--- src/rtl/speed_tick_gen.sv ---
// Multi-channel speed-controlled tick generator.
// Each channel produces a 50 % duty divided clock with half-period BASE_DIV >> speed
// and a one-cycle tick on every divided-clock rising edge. Speed and mode are only
// re-sampled at full-period boundaries, so div_clk_o never glitches. A global sync
// realigns all channels.
module speed_tick_gen #(
  parameter int unsigned CH       = 4,
  parameter int unsigned SPEED_W  = 4,
  parameter int unsigned CNT_W    = 20,
  parameter int unsigned BASE_DIV = 1000000
) (
  input  logic                  clk,
  input  logic                  rst_n,
  input  logic [CH*SPEED_W-1:0] speed_i,
  input  logic [CH-1:0]         mode_i,
  input  logic [CH-1:0]         step_i,
  input  logic                  sync_i,
  output logic [CH-1:0]         div_clk_o,
  output logic [CH-1:0]         tick_o,
  output logic [CH-1:0]         running_o
);

  typedef enum logic [1:0] {StIdle, StHigh, StLow} state_e;

  for (genvar i = 0; i < CH; i++) begin : g_ch
    state_e             state_q, state_d;
    logic [CNT_W-1:0]   cnt_q, cnt_d;
    logic [SPEED_W-1:0] act_spd_q, act_spd_d;
    logic               div_q, div_d;
    logic               tick_q, tick_d;
    logic               run_q, run_d;
    logic [SPEED_W-1:0] spd_in;
    logic [CNT_W-1:0]   half;
    logic               at_end;
    logic               restart;

    assign spd_in = speed_i[i*SPEED_W +: SPEED_W];

    // Half-period for the active speed; a shift down to zero clamps to one cycle.
    always_comb begin
      half = CNT_W'(BASE_DIV >> act_spd_q);
      if (half == '0) begin
        half = CNT_W'(1);
      end
    end

    assign at_end = (cnt_q == half - CNT_W'(1));

    // Next-state: sync first, then idle start / half-period / full-period boundary.
    always_comb begin
      state_d   = state_q;
      cnt_d     = cnt_q;
      act_spd_d = act_spd_q;
      div_d     = div_q;
      tick_d    = 1'b0;
      run_d     = run_q;
      restart   = 1'b0;

      if (sync_i) begin
        if (!mode_i[i] && (spd_in != '0)) begin
          restart = 1'b1;
        end else begin
          state_d = StIdle;
          cnt_d   = '0;
          div_d   = 1'b0;
          run_d   = 1'b0;
        end
      end else begin
        case (state_q)
          StIdle: begin
            // Free-run starts on any nonzero speed; single-step needs a step pulse too.
            if ((spd_in != '0) && (!mode_i[i] || step_i[i])) begin
              restart = 1'b1;
            end
          end
          StHigh: begin
            if (at_end) begin
              cnt_d   = '0;
              div_d   = 1'b0;
              state_d = StLow;
            end else begin
              cnt_d = cnt_q + CNT_W'(1);
            end
          end
          StLow: begin
            if (at_end) begin
              // Full-period boundary: the only point where speed and mode are honoured.
              if (!mode_i[i] && (spd_in != '0)) begin
                restart = 1'b1;
              end else begin
                state_d = StIdle;
                cnt_d   = '0;
                run_d   = 1'b0;
              end
            end else begin
              cnt_d = cnt_q + CNT_W'(1);
            end
          end
          default: begin
            state_d = StIdle;
            cnt_d   = '0;
            div_d   = 1'b0;
            run_d   = 1'b0;
          end
        endcase
      end

      if (restart) begin
        state_d   = StHigh;
        cnt_d     = '0;
        act_spd_d = spd_in;
        div_d     = 1'b1;
        tick_d    = 1'b1;
        run_d     = 1'b1;
      end
    end

    // Channel state register with asynchronous clear.
    always_ff @(posedge clk or negedge rst_n) begin
      if (!rst_n) begin
        state_q   <= StIdle;
        cnt_q     <= '0;
        act_spd_q <= '0;
        div_q     <= 1'b0;
        tick_q    <= 1'b0;
        run_q     <= 1'b0;
      end else begin
        state_q   <= state_d;
        cnt_q     <= cnt_d;
        act_spd_q <= act_spd_d;
        div_q     <= div_d;
        tick_q    <= tick_d;
        run_q     <= run_d;
      end
    end

    assign div_clk_o[i] = div_q;
    assign tick_o[i]    = tick_q;
    assign running_o[i] = run_q;
  end

endmodule

--- config.mk ---
export PLATFORM = asap7
export DESIGN_NAME = speed_tick_gen
export DESIGN_NICKNAME = d
export VERILOG_FILES = /design/src/rtl/speed_tick_gen.sv
export SDC_FILE = /design/constraint.sdc
export NUM_CORES = 1
export LEC_CHECK = 0
export BUFFER_PORTS_ARGS = -buffer_cell BUFx2_ASAP7_75t_R
export CORE_ASPECT_RATIO = 1.75
export CORE_MARGIN = 2
export CORE_UTILIZATION = 64
export CORNER = TC
export DETAILED_ROUTE_END_ITERATION = 8
export PLACE_DENSITY = 0.88
export SYNTH_ARGS = -nofsm -noshare
export SYNTH_HDL_FRONTEND = slang
export SYNTH_SLANG_ARGS = --single-unit
export TNS_END_PERCENT = 20
--- constraint.sdc ---
# times in ps, capacitances in fF
create_clock -name clk -period 590 [get_ports clk]
set_input_delay 29.5 -clock clk [delete_from_list [all_inputs] [get_ports clk]]
set_output_delay 29.5 -clock clk [all_outputs]
set_load 5 [all_outputs]
==> results.ini <==
[sta]
rsz0062_at_grt=false
drv_slew=0
fmax_mhz=1840
tightest_slew_ps=167
max-slew-margin-rel_pct=47.8
clock_skew_ps=5.91
holdWs_ps=4.97
finalHoldViolCount=0
finalCritPeriodShare_pct=92.0
min_period_ps=543
setup_viol_count_final=0
tns_ps=0

[floorplan]
die_w_um=15.9
start_util_pct=65.2
die_area_sq_um=392
num_rows=76
die_h_um=24.7
ios=39
core-area_sq_um=242

[critical_path]
crit_arrival_ps=609
path_class=flip-flop to flip-flop
crit_required_ps=657
r2r-end=g_ch[0].run_q$_DFFE_PN0P_
crit_path_end=g_ch[0].run_q$_DFFE_PN0P_
max_stage_delay_ps=117
worstPathCellList=BUFx6f, OR3x1, AND4x1, AO21x1, OR3x1, OR5x1, OR4x1, OA21x2, NOR2x1, OR2x2
crit_cells=10
critPathTopFamily=simple AND/OR/NAND/NOR gates
rrSetupSlack_ps=47
crit_start=g_ch[0].act_spd_q[0]$_DFFE_PN0P_
rr_startpoint=g_ch[0].act_spd_q[0]$_DFFE_PN0P_
cp-start-kind=flip-flop
path_max_fanout=16
cpMostUsedCell=OR3x1
path_buf_inv=1
reg2regPathDepth=10
slowest_stage=DFFASRHQNx1
crit_path_end_kind=flip-flop

[synth]
synthFlopType=DFFASRHQNx1
synth.area.top_cells=DFFASRHQNx1 (28%), AO21x1 (10%), BUFx2 (5.3%)
async_flop_share_pct=100
synth_cell_types=36
netlist_top_cells_count=AO21x1 (187), INVx1 (142), DFFASRHQNx1 (116), BUFx2 (115), OR3x1 (82)
synth_top_area_share_pct=27.9
yosysMostFrequentCell=AO21x1
syn_inst=1346
synth_seq_cells=116
yosys_warnings=1
yosysSeqAreaShare_pct=27.9
syn_area_sq_um=157
yosysTopAreaCell=DFFASRHQNx1
avgSynthCellArea_sq_um=0.117

[pwr]
internal-power_uw=500
p_leak_nw=127
p_total_uw=827
p_sw_uw=327
ir_worst_vdd_uv=2080
p_per_area_nw_per_um2=4810
switching_share_pct=39.5
clock_power_share_pct=32.2
seqPwrFrac_pct=22.5
combPwrFrac_pct=45.4

[drt]
dr_total_vias=13500
avgViaCountPerCell=8.24
routedWlPerCell_um=2.24
dr.pass1.iters=4
first_iter_violations=470
drc=0
drt-total-wl_mm=3.66
detail-route-antenna-nets=0

[clocking]
clock_sinks=116
tritoncts=done
cts.htree.levels=4
clk_latency_ps=87
clk_pin_slew_ps=14
clockRootBuffer=BUFx4
numCtsBuffers=17
cts_max_path_buffers=2

[layout]
fillers=1312
fin_area_sq_um=172
area_delta_synth_final_pct=9.30
multi_input_area_sq_um=98.8
drive_above_1_share_pct=25.5
finalNetCount=1496
regArea_sq_um=44.0
diodes=0

[placement]
place_hpwl_mm=2.59
post_dp_cell_area_sq_um=164
gp_congestion=0.578
io_buffer_count=38

[min_path]
worstHoldPathType=input pin to flip-flop

[global_route]
grt_pass1_wl_mm=5.78
grt_pass1_vias=12000
globalRouteOverflowTotal=0
grt_max_degree=61
grt_usage_pct=11.1

[job]
drv_cap=0

[status]
status=finished, final reports clean

==> repair_timing <==
action | in CTS | in global routing
setup buffers | 0 | 0
hold endpoints to repair | 73 | 0
hold buffers | 39 | 0
==> worst reg2reg max path, delay by kind of cell (launching register included) <==
family	cells	stage delay [ps]
buffers and inverters	1	50
DFF	1	117
AOI/OAI and AO/OA	2	76
and+or+nand+nor	7	281
==> how the worst min path moves through the flow <==
| stage | startpoint | to | slack [ps] | cells past startpoint |
|---|---|---|---|---|
| after global placement | speed_i[6] | g_ch[1].act_spd_q[2]$_DFFE_PN0P_ | 56 | 2 |
| after global routing | speed_i[12] | g_ch[3].act_spd_q[0]$_DFFE_PN0P_ | 1 | 4 |
| after CTS | speed_i[2] | g_ch[0].act_spd_q[2]$_DFFE_PN0P_ | 1 | 5 |
| final | speed_i[2] | g_ch[0].act_spd_q[2]$_DFFE_PN0P_ | 5 | 5 |
| after detailed placement | speed_i[6] | g_ch[1].act_spd_q[2]$_DFFE_PN0P_ | 56 | 2 |
| after floorplan | rst_n | g_ch[0].act_spd_q[0]$_DFFE_PN0P_ | 8 | 0 |
==> state kept, by name, indices dropped and copies added (netlist names) <==
register and count:
g_ch.state_q 8, g_ch.run_q 4, g_ch.cnt_q 80, g_ch.act_spd_q 16, g_ch.div_q 4, g_ch.tick_q 4
==> power groups by stage <==
stage	Sequential (mW)	Clock [mW]	Combinational [mW]
floorplan	0.175	0	0.338
global placement	0.189	0	0.358
detailed placement	0.189	0	0.362
CTS	0.186	0.267	0.369
global route	0.187	0.276	0.388
finish	0.186	0.266	0.375
==> cell families after synthesis <==
| kind of cell | Yosys count | synth area share, % |
|---|---|---|
| and+or+nand+nor | 495 | 28.8 |
| AOI/OAI and AO/OA | 440 | 30.2 |
| buffers and inverters | 257 | 9.27 |
| DFF | 116 | 27.9 |
| xor gates and xnor gates | 35 | 3.57 |
| adders and majority gates | 2 | 0.167 |
| other | 1 | 0.0278 |
==> per-stage QoR <==
stage | util (%) | worst slack [ps] | cells
after global placement | 67.9 | 72.2 | 1563
after floorplan | - | 123 | 1461
after CTS | 71.2 | 57.3 | 1633
after detailed placement | 67.9 | 66.6 | 1563
final | 71.2 | 47.4 | 1633
after global routing | 71.2 | 41.8 | 1633
==> routing by layer <==
layer | vias up | track usage (%) | wire length (um)
M1 | 4990 | - | -
M3 | 1040 | 26.0 | 2090
M5 | 2 | 2.72 | 88
M4 | 88 | 2.37 | 391
M6 | 2 | 0 | 0
M2 | 7340 | 22.0 | 1090
M7 | - | 0 | 0
==> placed cells by master (no fill, tap or decap), types with 20 or more instances in the layout <==
cell,n
TIEHIx1,116
OA21x2,61
OR4x1,44
AND2x2,69
AND4x1,21
BUFx3,22
AOI21x1,22
OR3x1,82
NAND2x1,68
AO32x1,64
XNOR2x2,27
OR2x2,35
OA211x2,27
INVx1,142
DFFASRHQNx1,116
AO221x1,20
AO21x1,187
NOR2x1,77
AND3x1,67
BUFx2,77
==> layout make-up <==
cell class	instances	share of cell area [%]
Timing Repair Buffer	104	4.91
Clock inverter	6	0.288
Sequential cell	116	25.6
Tie cell	116	2.95
Multi-Input combinational cell	972	57.4
Tap cell	152	2.58
Inverter	142	3.61
Clock buffer	25	2.69
Note: power is estimated with default switching activity, not from simulation.
